### config.mk
export PLATFORM = ihp-sg13g2
export DESIGN_NAME = tx10_bcd_fmt
export DESIGN_NICKNAME = d
export VERILOG_FILES = /design/src/rtl/tx10_bcd_fmt.sv
export SDC_FILE = /design/constraint.sdc
export NUM_CORES = 1
export LEC_CHECK = 0
export BUFFER_PORTS_ARGS = -buffer_cell sg13g2_buf_2
export CAP_MARGIN = 20
export CELL_PAD_IN_SITES_DETAIL_PLACEMENT = 0
export CELL_PAD_IN_SITES_GLOBAL_PLACEMENT = 1
export CORE_MARGIN = 17
export CORE_UTILIZATION = 25
export CTS_CLUSTER_DIAMETER = 150
export DETAILED_ROUTE_END_ITERATION = 10
export GPL_ROUTABILITY_DRIVEN = 0
export PLACE_DENSITY_LB_ADDON = 0.1
export SLEW_MARGIN = 25
export SYNTH_ARGS = -nofsm -noshare
export SYNTH_HDL_FRONTEND = slang
export SYNTH_SLANG_ARGS = --single-unit
### constraint.sdc
create_clock -name clk -period 3.57 [get_ports clk]
set_input_delay 0.714 -clock clk [delete_from_list [all_inputs] [get_ports clk]]
set_output_delay 0.714 -clock clk [all_outputs]
set_load 0.02 [all_outputs]
### src/rtl/tx10_bcd_fmt.sv
// Signed tenths-of-a-degree to sign + BCD digits + leading-zero blank mask (double-dabble, 1 bit/clk).
// done pulses W clocks after the accepting start edge; start is ignored while busy, never queued.
module tx10_bcd_fmt #(
  parameter int W  = 18,
  parameter int ND = 6
) (
  input  logic              clk,
  input  logic              rst,
  input  logic              start,
  input  logic [W-1:0]      tx10,
  output logic              busy,
  output logic              done,
  output logic              neg,
  output logic [4*ND-1:0]   digits,
  output logic [ND-1:0]     blank
);

  localparam int CW = (W > 1) ? $clog2(W) : 1;
  localparam logic [ND-1:0] BLANK_RST = {{(ND-2){1'b1}}, 2'b00};

  typedef enum logic {IDLE, CONV} state_t;

  state_t            state_q;
  logic [4*ND-1:0]   bcd_q;
  logic [W-1:0]      mag_q;
  logic [CW-1:0]     cnt_q;
  logic              neg_r_q;
  logic              busy_q;
  logic              done_q;
  logic              neg_q;
  logic [4*ND-1:0]   digits_q;
  logic [ND-1:0]     blank_q;

  logic [4*ND-1:0]   bcd_d;
  logic [W-1:0]      mag_d;
  logic [W-1:0]      mag_in;
  logic [ND-1:0]     blank_d;

  // Two's-complement negate; the most negative input lands exactly on 2^(W-1).
  assign mag_in = tx10[W-1] ? (~tx10 + W'(1)) : tx10;

  // Add-3 on every nibble, then shift the magnitude MSB into the BCD chain.
  always_comb begin
    logic [3:0] nib;
    logic       carry;
    bcd_d = '0;
    nib   = '0;
    carry = mag_q[W-1];
    for (int i = 0; i < ND; i++) begin
      nib = bcd_q[4*i +: 4];
      if (nib >= 4'd5) nib = nib + 4'd3;
      bcd_d[4*i +: 4] = {nib[2:0], carry};
      carry = nib[3];
    end
    mag_d = {mag_q[W-2:0], 1'b0};
  end

  // Units and tenths always shown; higher digits blank while they and everything above are zero.
  always_comb begin
    logic zero_above;
    blank_d    = '0;
    zero_above = 1'b1;
    for (int i = ND - 1; i >= 2; i--) begin
      if (bcd_d[4*i +: 4] != 4'd0) zero_above = 1'b0;
      blank_d[i] = zero_above;
    end
  end

  always_ff @(posedge clk or posedge rst) begin
    if (rst) begin
      state_q  <= IDLE;
      bcd_q    <= '0;
      mag_q    <= '0;
      cnt_q    <= '0;
      neg_r_q  <= 1'b0;
      busy_q   <= 1'b0;
      done_q   <= 1'b0;
      neg_q    <= 1'b0;
      digits_q <= '0;
      blank_q  <= BLANK_RST;
    end else begin
      done_q <= 1'b0;
      case (state_q)
        IDLE: begin
          if (start) begin
            neg_r_q <= tx10[W-1];
            mag_q   <= mag_in;
            bcd_q   <= '0;
            cnt_q   <= '0;
            busy_q  <= 1'b1;
            state_q <= CONV;
          end
        end
        CONV: begin
          bcd_q <= bcd_d;
          mag_q <= mag_d;
          cnt_q <= cnt_q + CW'(1);
          if (cnt_q == CW'(W - 1)) begin
            digits_q <= bcd_d;
            neg_q    <= neg_r_q;
            blank_q  <= blank_d;
            done_q   <= 1'b1;
            busy_q   <= 1'b0;
            state_q  <= IDLE;
          end
        end
        default: state_q <= IDLE;
      endcase
    end
  end

  assign busy   = busy_q;
  assign done   = done_q;
  assign neg    = neg_q;
  assign digits = digits_q;
  assign blank  = blank_q;

endmodule

=== After elaboration in Yosys (flattened, before gate mapping) ===
Index checks and enable logic that the tools add are counted.

* Bits in registers: 80
* Output and inout bits: 33

* Add/subtract/negate cells: 8
* Order comparisons: 6
* Eq/ne operators: 3
* Muxes and demuxes: 25
* Bitwise gates (word level): 2
* Reductions and logical operators: 7

{| class="wikitable"
|+ Operators by type and width
! kind !! count
|-
| 24-bit one-hot mux with 2 select lines || 1
|-
| 18-bit 2-to-1 mux || 2
|-
| 18-bit one-hot mux with 2 select lines || 1
|-
| 4-bit by 3-bit >= comparator with 1-bit output (second input constant) || 6
|-
| 24-bit 2-to-1 mux || 1
|-
| 4-bit by 2-bit adder with 4-bit output (second input constant) || 5
|-
| 4-bit 2-to-1 mux || 5
|-
| 18-bit by 1-bit adder with 18-bit output (second input constant) || 1
|-
| 18-bit inverter || 1
|-
| 4-bit nonzero test || 4
|-
| 1-bit 2-to-1 mux || 10
|-
| 5-bit one-hot mux with 2 select lines || 1
|-
| 2-bit AND reduction || 3
|-
| 5-bit by 1-bit adder with 5-bit output (second input constant) || 1
|-
| 5-bit equality test (second input constant) || 1
|-
| 5-bit 2-to-1 mux || 1
|-
| 1-bit one-hot mux with 2 select lines || 2
|-
| 3-bit by 2-bit adder with 3-bit output (second input constant) || 1
|-
| 3-bit 2-to-1 mux || 1
|-
| 2-bit by 1-bit != test with 1-bit output (second input constant) || 1
|-
| 2-bit != test (second input constant) || 1
|-
| 1-bit inverter || 1
|}

=== Longest topological paths before layout ===
Gate-level depths: netlist (run 1).

* Depth in word-level cells: 7
* Mapped depth: 7
* Mapped depth without buffers: 5

=== Worst setup path after synthesis (run 1) ===
Ideal clock, no wire load.

* Path kind: input -> register
* Start point: input tx10[0]
* End point: register mag_q[12]
* Arrival time: 1.453 ns
* Required time: 3.444 ns
* Setup slack: 1.990 ns
* Cell stages on the path: 5
* Cell sequence: or4_1 -> or4_1 -> o21ai_1 -> xor2_1 -> o21ai_1

* Word-level cells in the longest chain between the ends: 5

{| class="wikitable"
|+ RTL lines
! what !! RTL line !! text
|-
| start: declaration || 10 || <nowiki>input logic [W-1:0] tx10,</nowiki>
|-
| 18-bit inverter || 40 || <nowiki>assign mag_in = tx10[W-1] ? (~tx10 + W'(1)) : tx10;</nowiki>
|-
| 18-bit by 1-bit adder with 18-bit output || 40 ||
|-
| 18-bit 2-to-1 mux || 40 ||
|-
| 18-bit 2-to-1 mux || 85 || <nowiki>if (start) begin</nowiki>
|-
| 18-bit one-hot mux with 2 select lines || 83 || <nowiki>case (state_q)</nowiki>
|-
| end signal: assignment || 87 || <nowiki>mag_q <= mag_in;</nowiki>
|-
| end signal: assignment || 96 || <nowiki>mag_q <= mag_d;</nowiki>
|-
| end: declaration || 25 || <nowiki>logic [W-1:0] mag_q;</nowiki>
|}

Every way passes these cells. The select of a mux whose other input is x is not followed.
A chain may end at the register's enable or synchronous reset.

=== Worst setup path in the final report (run 1) ===
* Start point: register state_q
* End point: register digits_q[6], in the netlist digits[6]

* Word-level cells in the longest chain between the ends: 1

{| class="wikitable"
|+ RTL lines
! what !! RTL line !! text
|-
| start: declaration || 23 || <nowiki>state_t state_q;</nowiki>
|-
| start signal: assignment || 71 || <nowiki>state_q <= IDLE;</nowiki>
|-
| start signal: assignment || 91 || <nowiki>state_q <= CONV;</nowiki>
|-
| start signal: assignment || 104 || <nowiki>state_q <= IDLE;</nowiki>
|-
| 2-bit AND reduction (no line) || -- ||
|-
| end signal: assignment || 79 || <nowiki>digits_q <= '0;</nowiki>
|-
| end signal: assignment || 99 || <nowiki>digits_q <= bcd_d;</nowiki>
|-
| end: declaration || 31 || <nowiki>logic [4*ND-1:0] digits_q;</nowiki>
|}

Every way passes these cells.

==> Implementation_results.wiki, run 1 <==
{| class="wikitable"
! Metric !! Value
|-
| Run status || complete, but fails checks
|-
| Failing checks || fanout limit
|-
| Instance area after placement || 0.00789 sq mm
|-
| Setup Viol. Count Final || 0
|-
| Number of instances in the synthesized netlist || roughly 440
|-
| Antenna-violating nets left || 0
|-
| Seq cells post-synth || 80
|-
| Slowest cell on the critical path || sg13g2_nor4_1
|-
| Starting utilization of the core area || 0.258
|-
| N_diodes || 0
|-
| Width of the die || 205 um
|-
| Portion of the post-synthesis area used by sequential elements || 0.535
|-
| Final Non-Filler Cells || ~520
|-
| Cts repair resizes || 0
|-
| Total GRT Usage || 0.0480
|-
| Number of top-level design ports || 54
|-
| CP max stage delay || around 450 ps
|-
| Capturing element type of the critical path || register
|-
| Clock Path Buffers || 2
|-
| # DRC || 0
|-
| Unique cell type count in the Yosys netlist || 27
|-
| Clock tree from TritonCTS || done
|-
| Vias/cell || 6.28
|-
| Remaining global-route overflow || 0
|-
| Number of buffers added for setup after CTS || 0
|-
| Power per cell area || roughly 440 mW/mm^2
|-
| Area of the die || roughly 0.042 sq mm
|-
| Post-DP HPWL || 11.2 mm
|-
| Count of maximum capacitance violations || 0
|-
| Clock slew at reported path FFs || roughly 30 ps
|-
| Slew at the pin closest to its max-slew limit || about 540 ps
|-
| Most frequent standard cell in the layout excluding fill and tap cells || sg13g2_dfrbpq_1
|-
| Post-route cell area || approximately 0.0086 sq mm
|-
| Fmax || 597 MHz
|-
| Post-route setup slack || about 1900 ps
|-
| Compound-cell area share of the yosys netlist || 0.168
|-
| Kind of launch point of the worst setup path || register
|-
| Most prevalent standard cell on the critical path || sg13g2_buf_1
|-
| Most frequent cells in the layout || 80 x sg13g2_dfrbpq_1, 59 x sg13g2_o21ai_1, 52 x sg13g2_buf_2
|-
| Final nets || ~550
|-
| Highest fanout seen on the critical path || 8
|-
| Worst Setup Path Type || reg2reg
|-
| Required time worst endpoint || approximately 3800 ps
|-
| Number of global-route vias before repair || between 3000 and 4000
|-
| Number of input and output port buffers inserted || between 50 and 60
|-
| Total of warnings raised by yosys || 1
|-
| Largest net degree at the start of global routing || 17
|-
| Post-CTS Hold Buffers || 0
|-
| Main combinational cell family by area after synthesis || simple AND/OR/NAND/NOR gates
|-
| Post-synthesis share of cell area spent on xor and xnor gates || 0.0416
|-
| Average size of a mapped cell || about 17 sq um
|-
| Number of antenna violations at the first check in global routing || 0
|-
| Worst slack at placement || 1710 ps
|-
| Setup clock skew after layout || 6.36 ps
|-
| Vias || between 3000 and 4000
|-
| Multiplexer share of the synthesized area || 0.0396
|-
| Worst supply voltage drop on vdd || approximately 2.8 mV
|-
| Simple-gate area share of the yosys netlist || 0.170
|-
| Share of cells above drive strength 1 || 0.136
|-
| First-pass GRT wire length || roughly 22 mm
|-
| Number of cells in the design after placement || a little over 500
|-
| Fin crit share || 0.469
|-
| RSZ-0062 raised after global routing || no
|-
| Worst skew pair latency || around 300 ps
|-
| Max-fanout violation count || 1
|-
| Number of well taps || 0
|-
| Reported leakage power || around 1300 nW
|-
| Average wire length per cell after detail routing || 27.5 um
|-
| Clock Sink Count || 80
|-
| 1st-iter DRT viols || 126
|-
| Routed WL || 14.3 mm
|-
| Path type of the worst min-delay path || reg2reg
|-
| Share of the core filled with cells || 0.304
|-
| Total CTS buffers || 17
|-
| Vert. Die Dim || 205 um
|-
| Final Hold Fails || 0
|-
| Post-layout min period || about 1700 ps
|-
| Critical path, cell by cell || nand3b_1, nor4_1, buf_2, buf_1, buf_1, nor2_1, a21oi_1
|-
| Count of H-tree levels built during CTS || 4
|-
| Drt first pass iters || 4
|-
| Aggregate negative setup slack || 0 ps
|-
| Area Overhead vs Synth || 17.9%
|-
| Number of pins exceeding their max-slew limit in the final report || 0
|-
| Core Footprint || 0.0284 sq mm
|-
| Number of rows in the core area || between 40 and 50
|-
| Worst slew slack as a fraction of its limit || 0.784
|-
| CTS Root Buffer Type || sg13g2_buf_8
|-
| Total standard cell area after synthesis || approximately 0.0073 sq mm
|-
| Arrival time at the worst endpoint || roughly 1900 ps
|}
[power by group]
part / switching (mW) / internal [mW]
Combinational: 0.503 / 0.377
Clock: 0.293 / 0.670
Sequential: 0.189 / 1.73
Total: 0.985 / 2.77
[Yosys cell counts]
library cell     count  area share
sg13g2_xnor2_1      12       0.024
sg13g2_a21o_1        9       0.016
sg13g2_nand4_1       3      0.0045
sg13g2_nand3_1      19       0.024
sg13g2_buf_8         1      0.0032
sg13g2_nand2_1      35       0.035
sg13g2_or4_1         4      0.0079
sg13g2_or2_1         8      0.0099
sg13g2_buf_2         4      0.0050
sg13g2_nand3b_1      3      0.0052
sg13g2_inv_1        22       0.016
sg13g2_nor4_1        4      0.0059
sg13g2_nor3_1       11       0.014
sg13g2_dfrbpq_1     80        0.53
sg13g2_xor2_1        9       0.018
sg13g2_buf_1        20       0.020
sg13g2_mux2_1       16       0.040
sg13g2_nand2b_1      4      0.0050
sg13g2_nor2_1       38       0.038
sg13g2_nor2b_1       9       0.011
sg13g2_or3_1         1      0.0017
sg13g2_a22oi_1      21       0.031
sg13g2_nor4_2        2      0.0059
sg13g2_and2_1        3      0.0037
sg13g2_tielo         1     0.00099
sg13g2_a21oi_1      39       0.048
sg13g2_o21ai_1      59       0.073
[final timing paths]
check,to,depth (start not counted),start,slack [ps]
min reg2reg,mag_q[2],2,mag_q[1],280
max,digits[6],7,state_q,1890
max in group asynchronous,digits[10],5,rst,2060
min in group asynchronous,busy,2,rst,740
min,mag_q[2],2,mag_q[1],280
max reg2reg,digits[6],7,state_q,1890
[per-stage QoR]
step | hold WS (ps) | power (mW)
after floorplan | 263 | 2.50
after global routing | 298 | 3.97
after global placement | 272 | 2.83
final | 284 | 3.76
after CTS | 288 | 3.80
after detailed placement | 280 | 2.83
[area by class of cell]
cell class	count	area [sq um]
tie cells	2	14.5
fillers	1906	19800
flip-flops and latches	80	3920
inverters	22	120
multi-input cells	309	3080
clock buffers	17	749
repair buffers	92	762
[critical path, delay by kind of cell (launching register included)]
kind,cells,cell delay (ps)
and+or+nand+nor,3,640
DFF,1,250
buffers and inverters,3,610
AOI/OAI and AO/OA,1,60
[cell families (layout without fill, tap and decap cells)]
family / count (synthesis) / after routing
muxes: 16 / 16
buffers and inverters: 47 / 131
AOI/OAI and AO/OA: 128 / 128
xor gates and xnor gates: 21 / 21
DFF: 80 / 80
and+or+nand+nor: 144 / 144
other: 1 / 2
[per-layer routing]
layer / track usage / routed length (um)
Metal5: 0 / 0
Metal4: 0 / 74
Metal3: 0.0862 / 7200
Metal2: 0.108 / 7070
[sequential cells by signal, summed over array words and instances (netlist names)]
register and cells:
busy 1, cnt_q 5, digits 24, bcd_q 24, state_q 1, neg 1, done 1, neg_r_q 1
mag_q 18, blank 4
Power figures use the tool's default switching activity.
==> run 2: changes to the inputs <==
Settings changed: ABC_AREA set to 1.
Clock period 3.57 ns to 1.6 ns, I/O delays scaled along.
==> Implementation_results.wiki, run 2 <==
{| class="wikitable"
! Metric !! Value
|-
| # DRC || 0 (unchanged)
|-
| Ranking of synthesized cells by area || sg13g2_dfrbpq_1 57%, sg13g2_o21ai_1 7.7%, sg13g2_nand2_1 4.8%, sg13g2_mux2_1 4.2%, sg13g2_nor2_1 3.7% (was sg13g2_dfrbpq_1 53%, sg13g2_o21ai_1 7.3%, sg13g2_a21oi_1 4.8%, sg13g2_mux2_1 4.0%, sg13g2_nor2_1 3.8%)
|-
| Worst slew slack as a fraction of its limit || 0.864 (was 0.784)
|-
| Register Area || 0.00392 sq mm (unchanged)
|-
| Total area of multi-input combinational cells || 0.00253 sq mm (was 0.00308 sq mm)
|-
| Area fraction of the dominant cell type after synthesis || 0.573 (was 0.535)
|-
| Failing checks || fanout limit (unchanged)
|-
| Leading register cell type out of synthesis || sg13g2_dfrbpq_1 (unchanged)
|-
| Top-count cell post-synth || sg13g2_dfrbpq_1 (unchanged)
|-
| Net switching power || 2.20 mW (was 0.985 mW)
|-
| Startpoint of the most critical register-to-register path || bcd_q[20] (was state_q)
|-
| N_diodes || 0 (unchanged)
|-
| Ranking of synthesized cells by instance count || 80 x sg13g2_dfrbpq_1, 58 x sg13g2_o21ai_1, 46 x sg13g2_inv_1, 45 x sg13g2_nand2_1, 35 x sg13g2_nor2_1 (was 80 x sg13g2_dfrbpq_1, 59 x sg13g2_o21ai_1, 39 x sg13g2_a21oi_1, 38 x sg13g2_nor2_1, 35 x sg13g2_nand2_1)
|-
| Vias/cell || 5.77 (was 6.28)
|-
| Reported leakage power || 1210 nW (was 1280 nW)
|-
| Number of antenna violations at the first check in global routing || 0 (unchanged)
|-
| Highest fanout seen on the critical path || 5 (was 8)
|-
| Remaining global-route overflow || 0 (unchanged)
|-
| Number of well taps || 0 (unchanged)
|-
| Final Hold Fails || 0 (unchanged)
|-
| Post-route cell area || 0.00831 sq mm (was 0.00864 sq mm)
|-
| RSZ-0062 raised after global routing || no (unchanged)
|-
| Unique cell type count in the Yosys netlist || 25 (was 27)
|-
| Slew at the pin closest to its max-slew limit || 342 ps (was 542 ps)
|-
| Total CTS buffers || 17 (unchanged)
|-
| Instance area after placement || 0.00755 sq mm (was 0.00789 sq mm)
|-
| CTS Root Buffer Type || sg13g2_buf_8 (unchanged)
|-
| Width of the die || 199 um (was 205 um)
|-
| First-pass GRT wire length || 20.4 mm (was 22.4 mm)
|-
| Logic depth of the worst register-to-register path || 7 (unchanged)
|-
| Count of maximum capacitance violations || 0 (unchanged)
|-
| Share of cells above drive strength 1 || 0.177 (was 0.136)
|-
| Total GRT Usage || 0.0463 (was 0.0480)
|-
| Worst skew pair latency || 310 ps (was 300 ps)
|-
| Power share of the sequential group || 0.502 (was 0.509)
|-
| Routed length on Metal3 || 6.14 mm (was 7.20 mm)
|-
| Antenna-violating nets left || 0 (unchanged)
|-
| Max-fanout violation count || 1 (unchanged)
|-
| Clock slew at reported path FFs || 30 ps (about the same)
|-
| Path type of the worst min-delay path || in2reg (was reg2reg)
|-
| Power per cell area || 1020 mW/mm^2 (was 435 mW/mm^2)
|-
| Number of buffers added for setup after CTS || 0 (unchanged)
|-
| Worst supply voltage drop on vdd || 5.36 mV (was 2.78 mV)
|-
| Largest net degree at the start of global routing || 17 (unchanged)
|-
| Run status || complete, but fails checks (unchanged)
|-
| Fin crit share || 0.821 (was 0.469)
|-
| Post-route Metal2 wirelength || 6.71 mm (was 7.07 mm)
|-
| Worst hold path stage count || 3 (was 2)
|-
| Portion of the post-synthesis area used by sequential elements || 0.573 (was 0.535)
|-
| Post-layout min period || 1310 ps (was 1680 ps)
|-
| Yosys top cell by area || sg13g2_dfrbpq_1 (unchanged)
|-
| Average size of a mapped cell || 17.1 sq um (was 16.8 sq um)
|-
| Logic gate share of total power || 0.247 (was 0.234)
|-
| Number of top-level design ports || 54 (unchanged)
|-
| Clock Sink Count || 80 (unchanged)
|-
| Fraction of power spent switching nets || 0.260 (was 0.262)
|-
| Internal || 6.27 mW (was 2.78 mW)
|-
| Kind of launch point of the worst setup path || register (unchanged)
|-
| Number of global-route vias before repair || 3195 (was 3435)
|-
| Routed WL || 12.9 mm (was 14.3 mm)
|-
| Count of H-tree levels built during CTS || 4 (unchanged)
|-
| Seq cells post-synth || 80 (unchanged)
|-
| Number of rows in the core area || 43 (was 44)
|-
| Vias || 2861 (was 3280)
|-
| Area Overhead vs Synth || 21.4% (was 17.9%)
|-
| Number of pins exceeding their max-slew limit in the final report || 0 (unchanged)
|-
| Setup slack of the most critical reg-to-reg path || 290 ps (was 1890 ps)
|-
| Average wire length per cell after detail routing || 26.0 um (was 27.5 um)
|-
| Final nets || 519 (was 545)
|-
| Most frequent standard cell in the layout excluding fill and tap cells || sg13g2_dfrbpq_1 (unchanged)
|-
| 1st-iter DRT viols || 118 (was 126)
|-
| Hold path endpoint || mag_q[0] (was mag_q[2])
|-
| Clock tree from TritonCTS || done (unchanged)
|-
| Setup Viol. Count Final || 0 (unchanged)
|-
| Total standard cell area after synthesis || 0.00685 sq mm (was 0.00733 sq mm)
|-
| Post-CTS Hold Buffers || 0 (unchanged)
|-
| Area of the die || 0.0398 sq mm (was 0.0421 sq mm)
|-
| Number of input and output port buffers inserted || 51 (unchanged)
|-
| Core Footprint || 0.0268 sq mm (was 0.0284 sq mm)
|-
| Layout filler cell count || 1770 (was 1906)
|-
| Routed length on Metal4 || 41 um (was 74 um)
|-
| Arrival time at the worst endpoint || 1490 ps (was 1850 ps)
|-
| Number of instances in the synthesized netlist || 400 (was 437)
|-
| Worst Setup Path Type || reg2reg (unchanged)
|-
| Capturing element type of the critical path || register (unchanged)
|-
| Hold wc startpoint || tx10[0] (was mag_q[1])
|-
| Required time worst endpoint || 1770 ps (was 3750 ps)
|-
| Setup clock skew after layout || 16.3 ps (was 6.36 ps)
|-
| Drt first pass iters || 4 (unchanged)
|-
| Capture instance of the worst register-to-register path || blank[2] (was digits[6])
|-
| Fmax || 762 MHz (was 597 MHz)
|-
| Clock share of power || 0.252 (was 0.256)
|-
| Post-DP HPWL || 10.0 mm (was 11.2 mm)
|-
| Starting utilization of the core area || 0.255 (was 0.258)
|-
| Clock Path Buffers || 2 (unchanged)
|-
| Total of warnings raised by yosys || 1 (unchanged)
|-
| Vert. Die Dim || 199 um (was 205 um)
|-
| Aggregate negative setup slack || 0 ps (unchanged)
|-
| Most frequent cells in the layout || 80 x sg13g2_dfrbpq_1, 61 x sg13g2_buf_2, 58 x sg13g2_o21ai_1 (was 80 x sg13g2_dfrbpq_1, 59 x sg13g2_o21ai_1, 52 x sg13g2_buf_2)
|}
-- run 2: power by group through the flow --
stage               clock network [mW]  registers, mW  logic [mW]
floorplan                            0           4.38        1.26
global placement                     0           4.28        2.14
detailed placement                   0           4.29        2.13
CTS                               2.18           4.27        2.13
global route                      2.27           4.34        2.41
finish                            2.13           4.26        2.09
-- run 2: logic make-up after synthesis --
family,after synthesis,share of synthesized area
AO/OA/AOI/OAI,106,0.148
buffers and inverters,66,0.0596
flip-flops,80,0.573
AND/OR/NAND/NOR,106,0.124
XOR/XNOR,25,0.0530
multiplexers,16,0.0424
other,1,0.00106
-- run 2: final cells by class --
class,instances,share of cell area
Tie cell,2,0.00175
Clock buffer,17,0.0902
Multi-Input combinational cell,253,0.304
Timing Repair Buffer,95,0.0983
Sequential cell,80,0.472
Inverter,49,0.0343
-- run 2: stage by stage --
stage | hold slack, ps | power (mW) | setup WS [ps] | utilization | std cells
2_1_floorplan | 268 | 5.64 | 203 | - | 401
3_3_place_gp | 282 | 6.42 | 26.3 | 0.281 | 479
3_5_place_dp | 280 | 6.41 | 9.45 | 0.281 | 479
4_1_cts | 203 | 8.58 | 102 | 0.309 | 496
5_1_grt | 227 | 9.01 | 25.3 | 0.310 | 496
6_report | 222 | 8.48 | 287 | 0.310 | 496
-- run 2: how the worst max path moves through the flow --
stage,startpoint,to,slack (ps),depth (start not counted)
after floorplan,tx10[0],mag_q[16],200,10
after global placement,tx10[0],mag_q[15],30,11
after detailed placement,tx10[0],mag_q[15],9,11
after CTS,bcd_q[20],blank[3],100,7
after global routing,bcd_q[20],blank[3],30,7
final,bcd_q[20],blank[2],290,7
-- run 2: critical path: stages (launching register included) --
cell	delay, ps
sg13g2_dfrbpq_1	200
sg13g2_o21ai_1	160
sg13g2_a21oi_1	120
sg13g2_nand2b_1	150
sg13g2_nor4_2	170
sg13g2_nand3_1	190
sg13g2_nor2_2	120
sg13g2_a22oi_1	70
-- run 2: metal layers --
layer,track usage,vias up,part of all wire
Metal1,-,1593,-
Metal2,0.107,1259,0.52
Metal3,0.0809,9,0.48
Metal4,0,0,0.0032
Metal5,0,-,0
-- run 2: what timing repair did --
action                                 in CTS  in global routing
setup endpoints to repair                   0                  2
endpoints found under the hold margin       0                  0
resized for setup                           0                  2
